## src/rtl/vec_add_pkg.sv

```systemverilog
// ============================================================================
// Module  : vec_add_pkg
// Brief   : Shared FSM encodings and sizing helper for the vec_add scheduler.
// Revision: 1.0
// ============================================================================
`default_nettype none

`ifndef CLOG2
`define CLOG2(x) $clog2(x)
`endif

package vec_add_pkg;

  typedef enum logic [1:0] {
    ST_IDLE  = 2'd0,
    ST_START = 2'd1,
    ST_WAIT  = 2'd2,
    ST_ACK   = 2'd3
  } sched_state_t;

endpackage

`default_nettype wire

```

## src/rtl/rr_arbiter.sv

```systemverilog
// ============================================================================
// Module  : rr_arbiter
// Brief   : Combinational cyclic-priority pick: first request at or after ptr.
// Revision: 1.0
// ============================================================================
`default_nettype none

`ifndef CLOG2
`define CLOG2(x) $clog2(x)
`endif

module rr_arbiter #(
  parameter int NUM_REQ = 4,
  parameter int SEL_W   = `CLOG2(NUM_REQ)
) (
  input  logic [NUM_REQ-1:0] i_req,
  input  logic [SEL_W-1:0]   i_ptr,
  output logic [NUM_REQ-1:0] o_gnt,
  output logic [SEL_W-1:0]   o_idx,
  output logic               o_valid
);

  int               w_cand;
  logic [SEL_W-1:0] w_cand_idx;

  always_comb begin
    o_gnt      = '0;
    o_idx      = '0;
    o_valid    = 1'b0;
    w_cand     = 0;
    w_cand_idx = '0;
    for (int off = 0; off < NUM_REQ; off++) begin
      w_cand = int'(i_ptr) + off;
      if (w_cand >= NUM_REQ) w_cand = w_cand - NUM_REQ;
      w_cand_idx = SEL_W'(w_cand);
      if (!o_valid && i_req[w_cand_idx]) begin
        o_valid           = 1'b1;
        o_gnt[w_cand_idx] = 1'b1;
        o_idx             = w_cand_idx;
      end
    end
  end

endmodule

`default_nettype wire

```

## src/rtl/vec_add_sched.sv

```systemverilog
// ============================================================================
// Module  : vec_add_sched
// Brief   : Round-robin scheduler sharing one vec_add engine among requesters.
//           Optional watchdog enabled by defining VEC_ADD_SCHED_TIMEOUT_EN.
// Revision: 1.0
// ============================================================================
`default_nettype none

`ifndef CLOG2
`define CLOG2(x) $clog2(x)
`endif

module vec_add_sched
  import vec_add_pkg::*;
#(
  parameter int NUM_REQ        = 4,
  parameter int SEL_W          = `CLOG2(NUM_REQ),
  parameter int TIMEOUT_CYCLES = 1024
) (
  input  logic               i_clk,
  input  logic               i_rst,
  input  logic [NUM_REQ-1:0] i_req,
  output logic [NUM_REQ-1:0] o_gnt,
  output logic [SEL_W-1:0]   o_sel,
  output logic               o_busy,
  output logic               o_eng_start,
  input  logic               i_eng_done,
  output logic [NUM_REQ-1:0] o_ack,
  output logic               o_err
);

  if (NUM_REQ < 2) begin : g_bad_num_req
    $error("vec_add_sched: NUM_REQ must be >= 2");
  end
  if (TIMEOUT_CYCLES < 1) begin : g_bad_timeout
    $error("vec_add_sched: TIMEOUT_CYCLES must be >= 1");
  end

  sched_state_t       r_state;
  sched_state_t       w_state_nxt;
  logic [SEL_W-1:0]   r_ptr;
  logic [SEL_W-1:0]   r_sel;
  logic [NUM_REQ-1:0] r_gnt;
  logic [NUM_REQ-1:0] r_ack;
  logic               r_start;
  logic               r_busy;
  logic               w_timeout;

  logic [NUM_REQ-1:0] w_arb_gnt;
  logic [SEL_W-1:0]   w_arb_idx;
  logic               w_arb_valid;

  rr_arbiter #(
    .NUM_REQ (NUM_REQ),
    .SEL_W   (SEL_W)
  ) u_arb (
    .i_req   (i_req),
    .i_ptr   (r_ptr),
    .o_gnt   (w_arb_gnt),
    .o_idx   (w_arb_idx),
    .o_valid (w_arb_valid)
  );

  always_ff @(posedge i_clk or posedge i_rst) begin
    if (i_rst) r_state <= ST_IDLE;
    else       r_state <= w_state_nxt;
  end

  always_comb begin
    w_state_nxt = r_state;
    case (r_state)
      ST_IDLE:  if (w_arb_valid) w_state_nxt = ST_START;
      ST_START: w_state_nxt = ST_WAIT;
      ST_WAIT:  if (i_eng_done || w_timeout) w_state_nxt = ST_ACK;
      ST_ACK:   w_state_nxt = ST_IDLE;
      default:  w_state_nxt = ST_IDLE;
    endcase
  end

  // All outputs are registered; start/ack therefore appear one cycle after
  // the state that causes them.
  always_ff @(posedge i_clk or posedge i_rst) begin
    if (i_rst) begin
      r_ptr   <= '0;
      r_sel   <= '0;
      r_gnt   <= '0;
      r_ack   <= '0;
      r_start <= 1'b0;
      r_busy  <= 1'b0;
    end else begin
      r_start <= (r_state == ST_START);
      r_busy  <= (w_state_nxt != ST_IDLE);
      r_ack   <= '0;
      case (r_state)
        ST_IDLE: begin
          if (w_arb_valid) begin
            r_gnt <= w_arb_gnt;
            r_sel <= w_arb_idx;
          end
        end
        ST_WAIT: begin
          if (w_state_nxt == ST_ACK) r_ack <= r_gnt;
        end
        ST_ACK: begin
          r_gnt <= '0;
          r_ptr <= (r_sel == SEL_W'(NUM_REQ - 1)) ? '0 : r_sel + SEL_W'(1);
        end
        default: ;
      endcase
    end
  end

`ifdef VEC_ADD_SCHED_TIMEOUT_EN
  localparam int c_wd_w = $clog2(TIMEOUT_CYCLES + 1);

  logic [c_wd_w-1:0] r_wd;
  logic              r_err;

  // Fires on the TIMEOUT_CYCLES-th consecutive WAIT cycle without done.
  assign w_timeout = (r_state == ST_WAIT) && !i_eng_done &&
                     (r_wd == c_wd_w'(TIMEOUT_CYCLES - 1));

  always_ff @(posedge i_clk or posedge i_rst) begin
    if (i_rst) begin
      r_wd  <= '0;
      r_err <= 1'b0;
    end else begin
      if ((r_state == ST_WAIT) && (w_state_nxt == ST_WAIT)) r_wd <= r_wd + c_wd_w'(1);
      else                                                   r_wd <= '0;
      if (w_timeout) r_err <= 1'b1;
    end
  end

  assign o_err = r_err;
`else
  assign w_timeout = 1'b0;
  assign o_err     = 1'b0;
`endif

  assign o_gnt       = r_gnt;
  assign o_sel       = r_sel;
  assign o_busy      = r_busy;
  assign o_eng_start = r_start;
  assign o_ack       = r_ack;

endmodule

`default_nettype wire

```

## config.mk

```make
export PLATFORM = asap7
export DESIGN_NAME = vec_add_sched
export DESIGN_NICKNAME = d
export VERILOG_FILES = /design/src/rtl/vec_add_pkg.sv /design/src/rtl/rr_arbiter.sv /design/src/rtl/vec_add_sched.sv
export SDC_FILE = /design/constraint.sdc
export NUM_CORES = 1
export LEC_CHECK = 0
export ABC_AREA = 1
export ABC_CLOCK_PERIOD_IN_PS = 680
export BUFFER_PORTS_ARGS = -buffer_cell BUFx3_ASAP7_75t_R
export CAP_MARGIN = 20
export CELL_PAD_IN_SITES_DETAIL_PLACEMENT = 0
export CELL_PAD_IN_SITES_GLOBAL_PLACEMENT = 2
export CORE_ASPECT_RATIO = 0.8
export CORE_MARGIN = 1
export CORE_UTILIZATION = 40
export CORNER = TC
export DETAILED_ROUTE_END_ITERATION = 12
export HOLD_SLACK_MARGIN = 10.0
export PLACE_DENSITY = 0.9
export SYNTH_ARGS = -nofsm -noshare
export SYNTH_HDL_FRONTEND = slang
export SYNTH_HIERARCHICAL = 1
export SYNTH_MINIMUM_KEEP_SIZE = 0
export SYNTH_SLANG_ARGS = --single-unit
```

## constraint.sdc

```tcl
# times in ps, capacitances in fF
create_clock -name i_clk -period 680 [get_ports i_clk]
set_input_delay 170 -clock i_clk [delete_from_list [all_inputs] [get_ports i_clk]]
set_output_delay 170 -clock i_clk [all_outputs]
set_load 10 [all_outputs]
```

==> results of run 1 <==
[layout by cell type (no fill, tap or decap)]
cell type / n
BUFx2: 3
AOI21x1: 6
AO21x1: 3
TIEHIx1: 16
INVx2: 4
INVx3: 1
NAND2x2: 3
INVx1: 21
NOR2x1: 17
XOR2x2: 1
XNOR2x2: 2
AND2x2: 4
TIELOx1: 1
AND3x1: 1
NAND2x1: 24
OR3x1: 1
BUFx3: 18
OA21x2: 1
DFFASRHQNx1: 16
AOI22x1: 2
NAND3x1: 12
OAI21x1: 17
NOR2x2: 6
BUFx8: 1
[state kept, by name (all words and copies together), names as in the netlist]
signal	flops
o_ack	4
r_state	2
o_busy	1
o_sel	2
o_eng_start	1
o_gnt	4
r_ptr	2
[kinds of logic (layout without fill, tap and decap cells)]
| family | Yosys count | in the layout | share of synthesized area |
|---|---|---|---|
| and+or+nand+nor | 68 | 68 | 0.384 |
| buffers and inverters | 31 | 48 | 0.0952 |
| AOI/OAI and AO/OA | 29 | 29 | 0.174 |
| DFF | 16 | 16 | 0.317 |
| xor gates and xnor gates | 3 | 3 | 0.0251 |
| other | 2 | 17 | 0.00457 |
[layer usage]
layer  GRT usage  share of wire
M5        0.0103          0.033
M2         0.116           0.43
M6             0              0
M4        0.0204          0.065
M7             0              0
M3        0.0963           0.47
[path summary, 6_finish.rpt]
path | start | to | slack (ps) | depth (start not counted)
worst max register to register | r_ptr[0] | o_gnt[1] | 247 | 12
worst min-delay path | o_sel[1] | o_sel[1] | 64 | 1
worst max-delay path | r_ptr[0] | o_gnt[1] | 247 | 12
min in group asynchronous | i_rst | o_ack[0] | 151 | 2
worst min register to register | o_sel[1] | o_sel[1] | 64 | 1
max in group asynchronous | i_rst | r_ptr[0] | 501 | 2
[where the power goes]
group          switching [mW]  total, mW  internal (mW)  leakage (nW)
registers              0.0107     0.0492         0.0385          2.58
logic                   0.124      0.178         0.0537          11.5
clock network         0.00877     0.0182        0.00945         0.443
total                   0.144      0.246          0.102          14.5
[final cells by class]
| cell class | instances | area, um^2 | area share |
|---|---|---|---|
| tie cells | 17 | 0.744 | 0.0331 |
| repair buffers | 18 | 1.57 | 0.0701 |
| clock buffers | 4 | 0.394 | 0.0175 |
| flip-flops and latches | 16 | 6.07 | 0.270 |
| well taps | 44 | 1.28 | 0.0571 |
| inverters | 26 | 1.22 | 0.0545 |
| multi-input cells | 100 | 11.2 | 0.497 |
[worst max-delay path, cell delays in order, from the launching register on]
cell         delay, ps
DFFASRHQNx1         59
INVx1               89
INVx3               43
NAND2x1             33
NAND2x1             15
NAND2x1             24
AOI21x1             36
NAND2x2             26
NAND2x1             14
INVx2               18
NOR2x2              28
NAND2x1             23
OAI21x1             13
[metrics by stage]
stage / utilization / worst slack (ps) / hold WS, ps
2_1_floorplan: - / 277 / 59.9
3_3_place_gp: 0.484 / 240 / 67.0
3_5_place_dp: 0.484 / 232 / 66.8
4_1_cts: 0.493 / 249 / 66.0
5_1_grt: 0.493 / 227 / 68.2
6_report: 0.493 / 247 / 64.2
==> metrics.yaml, run 1 <==
route:
  wl_m4_um: 20
  wl_um: 307
  drcViolationCount: 0
  vias_per_cell: 5.60
  drtIter0Drc: 19
  wl_m3_um: 143
  wl_per_cell_um: 1.36
  wl_m2_um: 132
  final_antenna_net_count: 0
  drt_pass1_iterations: 2
  vias: 1259
cts:
  cts_buffers: 3
  path_clk_slew_ps: 28
  clockBufferDepth: 2
  cts_sinks: 16
  cts_tree: "done"
  clock-root-buffer: "BUFx2"
  cts.repair.resized: 0
  post-cts-setup-buffers: 0
  hold_buffers: 0
  htreeDepth: 1
  clock_latency_ps: 44
logic_synthesis:
  syn_inst: 149
  synth_ff_type: "DFFASRHQNx1"
  syn_area_um2: 19.1
  synth_commonest_cells: "NAND2x1 (24), INVx1 (21), NOR2x1 (17), OAI21x1 (17), DFFASRHQNx1 (16)"
  netlist-cell-type-count: 24
  synth_top_area_share: 0.317
  yosys_register_bits: 16
  synth.yosys.warnings: 33
  async_flop_share: 1.00
  ys_seq_area_frac: 0.317
  synth_top_cell_by_area: "DFFASRHQNx1"
  syn_area_per_cell_um2: 0.128
  synth_most_common_cell: "NAND2x1"
  yosys-top-cells-area: "DFFASRHQNx1 (32%), NAND2x1 (11%), OAI21x1 (10%), NAND3x1 (10%), NOR2x1 (7.8%)"
sta:
  finalSetupViolCount: 0
  hold_violations: 0
  worstMarginPinSlew_ps: 201
  skew_ps: 3.38
  fin_setup_tns_ps: 0
  finalCriticalPeriod_ps: 433
  clock.fmax_mhz: 2310
  finalMaxSlewViolations: 0
  relSlewSlack: 0.373
  fin_crit_sh: 0.636
  rsz0062_at_grt: "no"
flow_run:
  maxCapViolations: 0
cells_and_area:
  final_area_um2: 22.5
  nets: 189
  drive_gt1_frac: 0.243
  nFillCells: 257
  final_cells: 225
  area.growth.synth_to_final_pct: 17.3
  diodes: 0
grt:
  grt_usage: 0.0499
  grt_overflow_total: 0
  grt_start_max_net_pins: 20
  grt_first_pass_wirelength_um: 524
  grt_pass1_vias: 1180
setup_path:
  start_kind: "flop"
  end_kind: "flop"
  path_max_fanout: 19
  path_class: "reg -> reg"
  required_ps: 719
  critPathArrivalTime_ps: 471
place:
  dp_hpwl_um: 259
  dp_cells: 221
  dpl_cell_area_um2: 22.1
  portBuffers: 18
  place_congestion: 0.521
run_status:
  status: "completed"
floorplanning:
  core_um2: 45.5
  num_rows: 22
  ios: 20
  die_x_um: 9.73
  start_util: 0.420
  die-area_um2: 79.7
  fp.dieH_um: 8.19
power:
  ir_worst_vdd_mv: 3.03
  p_total_mw: 0.246
  power_density_nw_per_um2: 10900
  leakagePower_nw: 14.5
min_path:
  hold_class: "reg -> reg"
Power figures use the tool's default switching activity.
==> inputs of run 2 (changes only) <==
--- a/config.mk
+++ b/config.mk
@@ -6,18 +6,18 @@
 export NUM_CORES = 1
 export LEC_CHECK = 0
 export ABC_AREA = 1
-export ABC_CLOCK_PERIOD_IN_PS = 680
+export ABC_CLOCK_PERIOD_IN_PS = 420
 export BUFFER_PORTS_ARGS = -buffer_cell BUFx3_ASAP7_75t_R
 export CAP_MARGIN = 20
 export CELL_PAD_IN_SITES_DETAIL_PLACEMENT = 0
 export CELL_PAD_IN_SITES_GLOBAL_PLACEMENT = 2
 export CORE_ASPECT_RATIO = 0.8
 export CORE_MARGIN = 1
-export CORE_UTILIZATION = 40
+export CORE_UTILIZATION = 37
 export CORNER = TC
 export DETAILED_ROUTE_END_ITERATION = 12
 export HOLD_SLACK_MARGIN = 10.0
-export PLACE_DENSITY = 0.9
+export PLACE_DENSITY = 0.85
 export SYNTH_ARGS = -nofsm -noshare
 export SYNTH_HDL_FRONTEND = slang
 export SYNTH_HIERARCHICAL = 1
==> constraint.sdc (replaced) <==
# times in ps, capacitances in fF
create_clock -name i_clk -period 420 [get_ports i_clk]
set_input_delay 105 -clock i_clk [delete_from_list [all_inputs] [get_ports i_clk]]
set_output_delay 105 -clock i_clk [all_outputs]
set_load 10 [all_outputs]
==> run 2 against run 1 <==
Compared with the run above: non-clock buffer count is 2 higher; cell area is 1.0% higher; clock skew is 0.53 ps higher; hold slack worse by 1.3 ps; sequential power is 61% higher; clock power is 62% higher; largest cell class unchanged; largest power group unchanged.
==> metrics.yaml, run 2 (synthesized netlist as in run 1, its figures left out) <==
sta:
  rsz0062_at_grt: "no"
  clock.fmax_mhz: 2640  # +14%
  skew_ps: 3.91  # +0.532 ps
  finalMaxSlewViolations: 0  # unchanged
  hold_violations: 0  # unchanged
  finalSetupViolCount: 0  # unchanged
  fin_setup_tns_ps: 0  # unchanged
  fin_crit_sh: 0.901  # +0.265
  finalCriticalPeriod_ps: 378  # -54.1 ps
  relSlewSlack: 0.569  # +0.196
  fin_hold_ws_ps: 62.9  # -1.31 ps
  worstMarginPinSlew_ps: 138  # -62.7 ps
setup_path:
  slowest_stage: "INVx1"
  cpMostUsedCell: "NAND2x1"
  critPathArrivalTime_ps: 418  # -53 ps
  required_ps: 460  # -259 ps
  reg2reg_slack_ps: 42  # -206 ps
  crit_chain: "INVx1, INVx3, NOR2x1, NOR2x1, NAND2x1, NAND2x1, NAND2x2, NAND2x1, INVx2, NOR2x2, NAND2x1, OAI21x1"
  end_kind: "flop"
  path_max_fanout: 12  # -7
  worstSetupStartpoint: "r_ptr[0]"
  start_kind: "flop"
  r2r-start: "r_ptr[0]"
  slowest_delay_ps: 60  # -29 ps
  path_class: "reg -> reg"
min_path:
  hp-start: "o_sel[1]"
  hold_class: "reg -> reg"
power:
  power_density_nw_per_um2: 17600  # +61%
  p_total_mw: 0.399  # +62%
  swShare: 0.583  # -0.00283
  pwr-share-comb: 0.727  # +0.002
  ir_worst_vdd_mv: 5.34  # +76%
  p_sw_mw: 0.233  # +62%
  p_clk_frac: 0.074  # about the same
  internal_power_mw: 0.166  # +64%
  seq_power_share: 0.199  # about the same
  leakagePower_nw: 14.8  # +2.0%
cells_and_area:
  final_cell_mix: "NAND2x1 (24), INVx1 (21), BUFx3 (20)"
  area.growth.synth_to_final_pct: 18.5
  diodes: 0  # unchanged
  final_area_um2: 22.7  # +1.0%
  nets: 191  # +1.1%
  final_common_cell: "NAND2x1"
  drive_gt1_frac: 0.251  # +0.00827
  nFillCells: 273  # +6.2%
floorplanning:
  die-area_um2: 84.7  # +6.3%
  ios: 20  # unchanged
  start_util: 0.386  # -0.0346
  die_x_um: 10.0  # +3.2%
  num_rows: 23  # +4.5%
  fp.dieH_um: 8.43  # +3.0%
  core_um2: 49.6  # +9.0%
route:
  wl_per_cell_um: 1.36  # -0.15%
  drt_pass1_iterations: 2  # unchanged
  drcViolationCount: 0  # unchanged
  wl_um: 312  # +1.6%
  final_antenna_net_count: 0  # unchanged
  drtIter0Drc: 18  # -1
  vias_per_cell: 5.45  # -2.5%
  vias: 1249  # -0.79%
cts:
  cts_buffers: 3  # unchanged
  cts_tree: "done"
  hold_buffers: 0  # unchanged
  clock-root-buffer: "BUFx2"
  post-cts-setup-buffers: 0  # unchanged
  cts_sinks: 16  # unchanged
  cts.repair.resized: 0  # unchanged
  htreeDepth: 1  # unchanged
  clockBufferDepth: 2  # unchanged
  path_clk_slew_ps: 27  # about the same
  clock_latency_ps: 44  # about the same
grt:
  grt_overflow_total: 0  # unchanged
  grt_start_max_net_pins: 17  # -15%
  grt_first_pass_wirelength_um: 535  # +2.1%
  grt_pass1_vias: 1242  # +5.3%
  grt_usage: 0.0484  # -0.00156
place:
  portBuffers: 18  # unchanged
  dpl_cell_area_um2: 22.3  # +1.1%
  place_congestion: 0.529  # +1.5%
  dp_hpwl_um: 263  # +1.4%
run_status:
  status: "completed"
flow_run:
  maxCapViolations: 0  # unchanged
run 2: changes by cell type in the layout (fill, tap and decap cells not counted), sizes merged:
cell  delta
BUF      +2
run 2: routing by layer:
layer | part of all wire | track usage | wire length [um] | up-vias
M3 | 0.44 | 0.0862 | 137 | 45
M5 | 0.054 | 0.0152 | 17 | 0
M7 | 0 | 0 | 0 | -
M2 | 0.44 | 0.118 | 138 | 681
M1 | - | - | - | 509
M4 | 0.061 | 0.0170 | 19 | 14
M6 | 0 | 0 | 0 | 0
run 2: critical path: cells and delay by family, from the launching register on:
kind	cells	cell delay, ps
buf+inv	3	112
compound gates	1	13
simple gates	8	187
flops	1	59
run 2: final cells by class:
| cell class | count | area [um^2] | area share |
|---|---|---|---|
| Tie cell | 17 | 0.744 | 0.0328 |
| Tap cell | 46 | 1.34 | 0.0591 |
| Timing Repair Buffer | 20 | 1.75 | 0.0771 |
| Sequential cell | 16 | 6.07 | 0.267 |
| Multi-Input combinational cell | 100 | 11.2 | 0.492 |
| Clock buffer | 4 | 0.394 | 0.0174 |
| Inverter | 26 | 1.22 | 0.0540 |
run 2: final timing paths:
path                       endpoint  cells past startpoint
setup / recovery           o_gnt[3]                     12
hold / removal             o_sel[1]                      1
setup reg to reg           o_gnt[3]                     12
hold reg to reg            o_sel[1]                      1
max in group asynchronous  r_ptr[0]                      2
min in group asynchronous  o_ack[0]                      2
run 2: through the flow:
step                utilization  cells  setup slack, ps
finish                    0.457    229             41.5
global route              0.457    229             19.6
CTS                       0.457    229             40.1
detailed placement        0.449    225             44.0
global placement          0.449    225             49.4
floorplan                     -    164             81.8
run 2: power groups by stage:
stage	clock [mW]	combinational, mW	sequential [mW]
floorplan	0	0.262	0.0793
global placement	0	0.292	0.0808
detailed placement	0	0.291	0.0810
CTS	0.0302	0.292	0.0797
global route	0.0314	0.304	0.0807
finish	0.0295	0.290	0.0794
==> inputs of run 3 (changes only) <==
--- a/config.mk
+++ b/config.mk
@@ -6,7 +6,7 @@
 export NUM_CORES = 1
 export LEC_CHECK = 0
 export ABC_AREA = 1
-export ABC_CLOCK_PERIOD_IN_PS = 420
+export ABC_CLOCK_PERIOD_IN_PS = 430
 export BUFFER_PORTS_ARGS = -buffer_cell BUFx3_ASAP7_75t_R
 export CAP_MARGIN = 20
 export CELL_PAD_IN_SITES_DETAIL_PLACEMENT = 0
@@ -18,6 +18,7 @@
 export DETAILED_ROUTE_END_ITERATION = 12
 export HOLD_SLACK_MARGIN = 10.0
 export PLACE_DENSITY = 0.85
+export REMOVE_ABC_BUFFERS = 1
 export SYNTH_ARGS = -nofsm -noshare
 export SYNTH_HDL_FRONTEND = slang
 export SYNTH_HIERARCHICAL = 1
==> constraint.sdc (replaced) <==
# times in ps, capacitances in fF
create_clock -name i_clk -period 430 [get_ports i_clk]
set_input_delay 107.5 -clock i_clk [delete_from_list [all_inputs] [get_ports i_clk]]
set_output_delay 107.5 -clock i_clk [all_outputs]
set_load 10 [all_outputs]
==> run 3 against run 2 <==
Compared with the run above: clock skew decreased by 0.77 ps; global-route usage increased by 0.17 points; sequential cell count unchanged; register-to-register slack better by 35 ps; setup slack gained 35 ps; critical path type unchanged; critical endpoint is now o_gnt[2]; largest cell class unchanged; largest power group unchanged; highest routed layer unchanged.
==> metrics.yaml, run 3 (synthesized netlist as in run 1, its figures left out) <==
run_status:
  status: "completed"
cts:
  hold_buffers: 0  # unchanged
  cts_tree: "done"
  post-cts-setup-buffers: 0  # unchanged
  cts_buffers: 3  # unchanged
  htreeDepth: 1  # unchanged
  cts.repair.resized: 0  # unchanged
  clock_latency_ps: 43  # -2 ps
  path_clk_slew_ps: 26  # about the same
  cts_sinks: 16  # unchanged
  clock-root-buffer: "BUFx2"
  clockBufferDepth: 2  # unchanged
cells_and_area:
  fin_util: 0.455  # -0.00176
  drive_gt1_frac: 0.251  # unchanged
  multi_input_area_um2: 11.2  # unchanged
  final_cells: 229  # unchanged
  final_common_cell: "NAND2x1"
  seq_area_um2: 6.07  # unchanged
  area.growth.synth_to_final_pct: 18.0
  final_cell_mix: "NAND2x1 (24), INVx1 (21), BUFx3 (21)"
  diodes: 0  # unchanged
  nets: 192  # +0.52%
  final_area_um2: 22.6  # -0.39%
  nFillCells: 273  # unchanged
min_path:
  hp-start: "o_sel[1]"
  hold_class: "reg -> reg"
  hold_path_depth: 1  # unchanged
  hold-path-endpoint: "o_sel[1]"
setup_path:
  cpMostUsedCell: "NAND2x1"
  r2r-start: "r_ptr[0]"
  cp.buffers_inverters: 3  # unchanged
  path_class: "reg -> reg"
  path_max_fanout: 9  # -3
  crit_chain: "INVx1, BUFx3, XOR2x2, NAND2x1, NAND2x1, NAND2x2, NAND2x1, INVx2, NOR2x2, NAND2x1, OAI21x1"
  reg2reg_depth: 11  # -1
  required_ps: 454  # -6 ps
  start_kind: "flop"
  critPathArrivalTime_ps: 377  # -41 ps
  slowest_delay_ps: 58  # -3 ps
  reg2reg_slack_ps: 77  # +35 ps
  slowest_stage: "DFFASRHQNx1"
  rr_endpoint: "o_gnt[2]"
  end_kind: "flop"
  cp_top_family: "simple AND/OR/NAND/NOR gates"
sta:
  clock.fmax_mhz: 2830  # +7.1%
  finalSetupViolCount: 0  # unchanged
  fin_hold_ws_ps: 62.5  # -0.392 ps
  skew_ps: 3.14  # -0.771 ps
  relSlewSlack: 0.573  # +0.00389
  fin_ws_ps: 76.7  # +35.2 ps
  rsz0062_at_grt: "no"
  finalMaxSlewViolations: 0  # unchanged
  finalCriticalPeriod_ps: 353  # -25.2 ps
  hold_violations: 0  # unchanged
  fin_setup_tns_ps: 0  # unchanged
  worstMarginPinSlew_ps: 137  # -1.25 ps
  fin_crit_sh: 0.822  # -0.0795
grt:
  grt_usage: 0.0500  # +0.00166
  grt_pass1_vias: 1186  # -4.5%
  grt_overflow_total: 0  # unchanged
  grt_first_pass_wirelength_um: 536  # +0.19%
  grt_start_max_net_pins: 17  # unchanged
flow_run:
  maxCapViolations: 0  # unchanged
floorplanning:
  core_um2: 49.6  # unchanged
  die-area_um2: 84.7  # unchanged
  die_x_um: 10.0  # unchanged
  start_util: 0.386  # unchanged
  fp.dieH_um: 8.43  # unchanged
  num_rows: 23  # unchanged
  ios: 20  # unchanged
route:
  drtIter0Drc: 12  # -6
  final_antenna_net_count: 0  # unchanged
  drt_pass1_iterations: 2  # unchanged
  wl_per_cell_um: 1.34  # -1.3%
  wl_um: 308  # -1.3%
  vias: 1210  # -3.1%
  vias_per_cell: 5.28  # -3.1%
  drcViolationCount: 0  # unchanged
place:
  dp_cells: 226  # +0.44%
  post-place-ws_ps: 71.0  # +27.1 ps
  place_congestion: 0.549  # +3.8%
  portBuffers: 18  # unchanged
  dp_hpwl_um: 265  # +0.76%
  dpl_cell_area_um2: 22.4  # +0.39%
power:
  power_density_nw_per_um2: 16900  # -3.9%
  p_total_mw: 0.382  # -4.2%
  leakagePower_nw: 14.7  # -0.79%
  ir_worst_vdd_mv: 4.41  # -17%
-- run 3: changes by cell type in the layout (fill, tap and decap cells not counted) --
cell	previous run	this run
BUFx8	1	0
BUFx3	20	21
-- run 3: routing by layer --
| layer | wire length, um | global-route usage | vias up |
|---|---|---|---|
| M4 | 17 | 0.0180 | 13 |
| M3 | 144 | 0.0985 | 41 |
| M5 | 16 | 0.0152 | 0 |
| M6 | 0 | 0 | 0 |
| M2 | 130 | 0.112 | 646 |
| M7 | 0 | 0 | - |
| M1 | - | - | 510 |
-- run 3: report_power, final --
part | switching, mW | total, mW | internal [mW]
Clock | 0.0125 | 0.0197 | 0.00726
Sequential | 0.0166 | 0.0775 | 0.0610
Combinational | 0.197 | 0.285 | 0.0878
Total | 0.226 | 0.382 | 0.156
-- run 3: area by class of cell --
class                   instances  area share
repair buffers                 21      0.0813
tie cells                      17      0.0329
multi-input cells             100       0.494
well taps                      46      0.0594
inverters                      26      0.0542
clock buffers                   3     0.00968
flip-flops and latches         16       0.268
-- run 3: worst reg2reg max path: stages, from the launching register on --
cell	delay (ps)
DFFASRHQNx1	58
INVx1	28
BUFx3	40
XOR2x2	48
NAND2x1	13
NAND2x1	40
NAND2x2	19
NAND2x1	16
INVx2	17
NOR2x2	29
NAND2x1	18
OAI21x1	10
-- run 3: worst max path at each step --
stage	startpoint	end	cells past startpoint
floorplan	r_ptr[0]	o_sel[1]	11
global placement	i_req[2]	o_gnt[3]	11
detailed placement	i_req[2]	o_gnt[2]	11
CTS	r_ptr[0]	o_gnt[3]	11
global route	r_ptr[0]	o_gnt[3]	11
finish	r_ptr[0]	o_gnt[2]	11
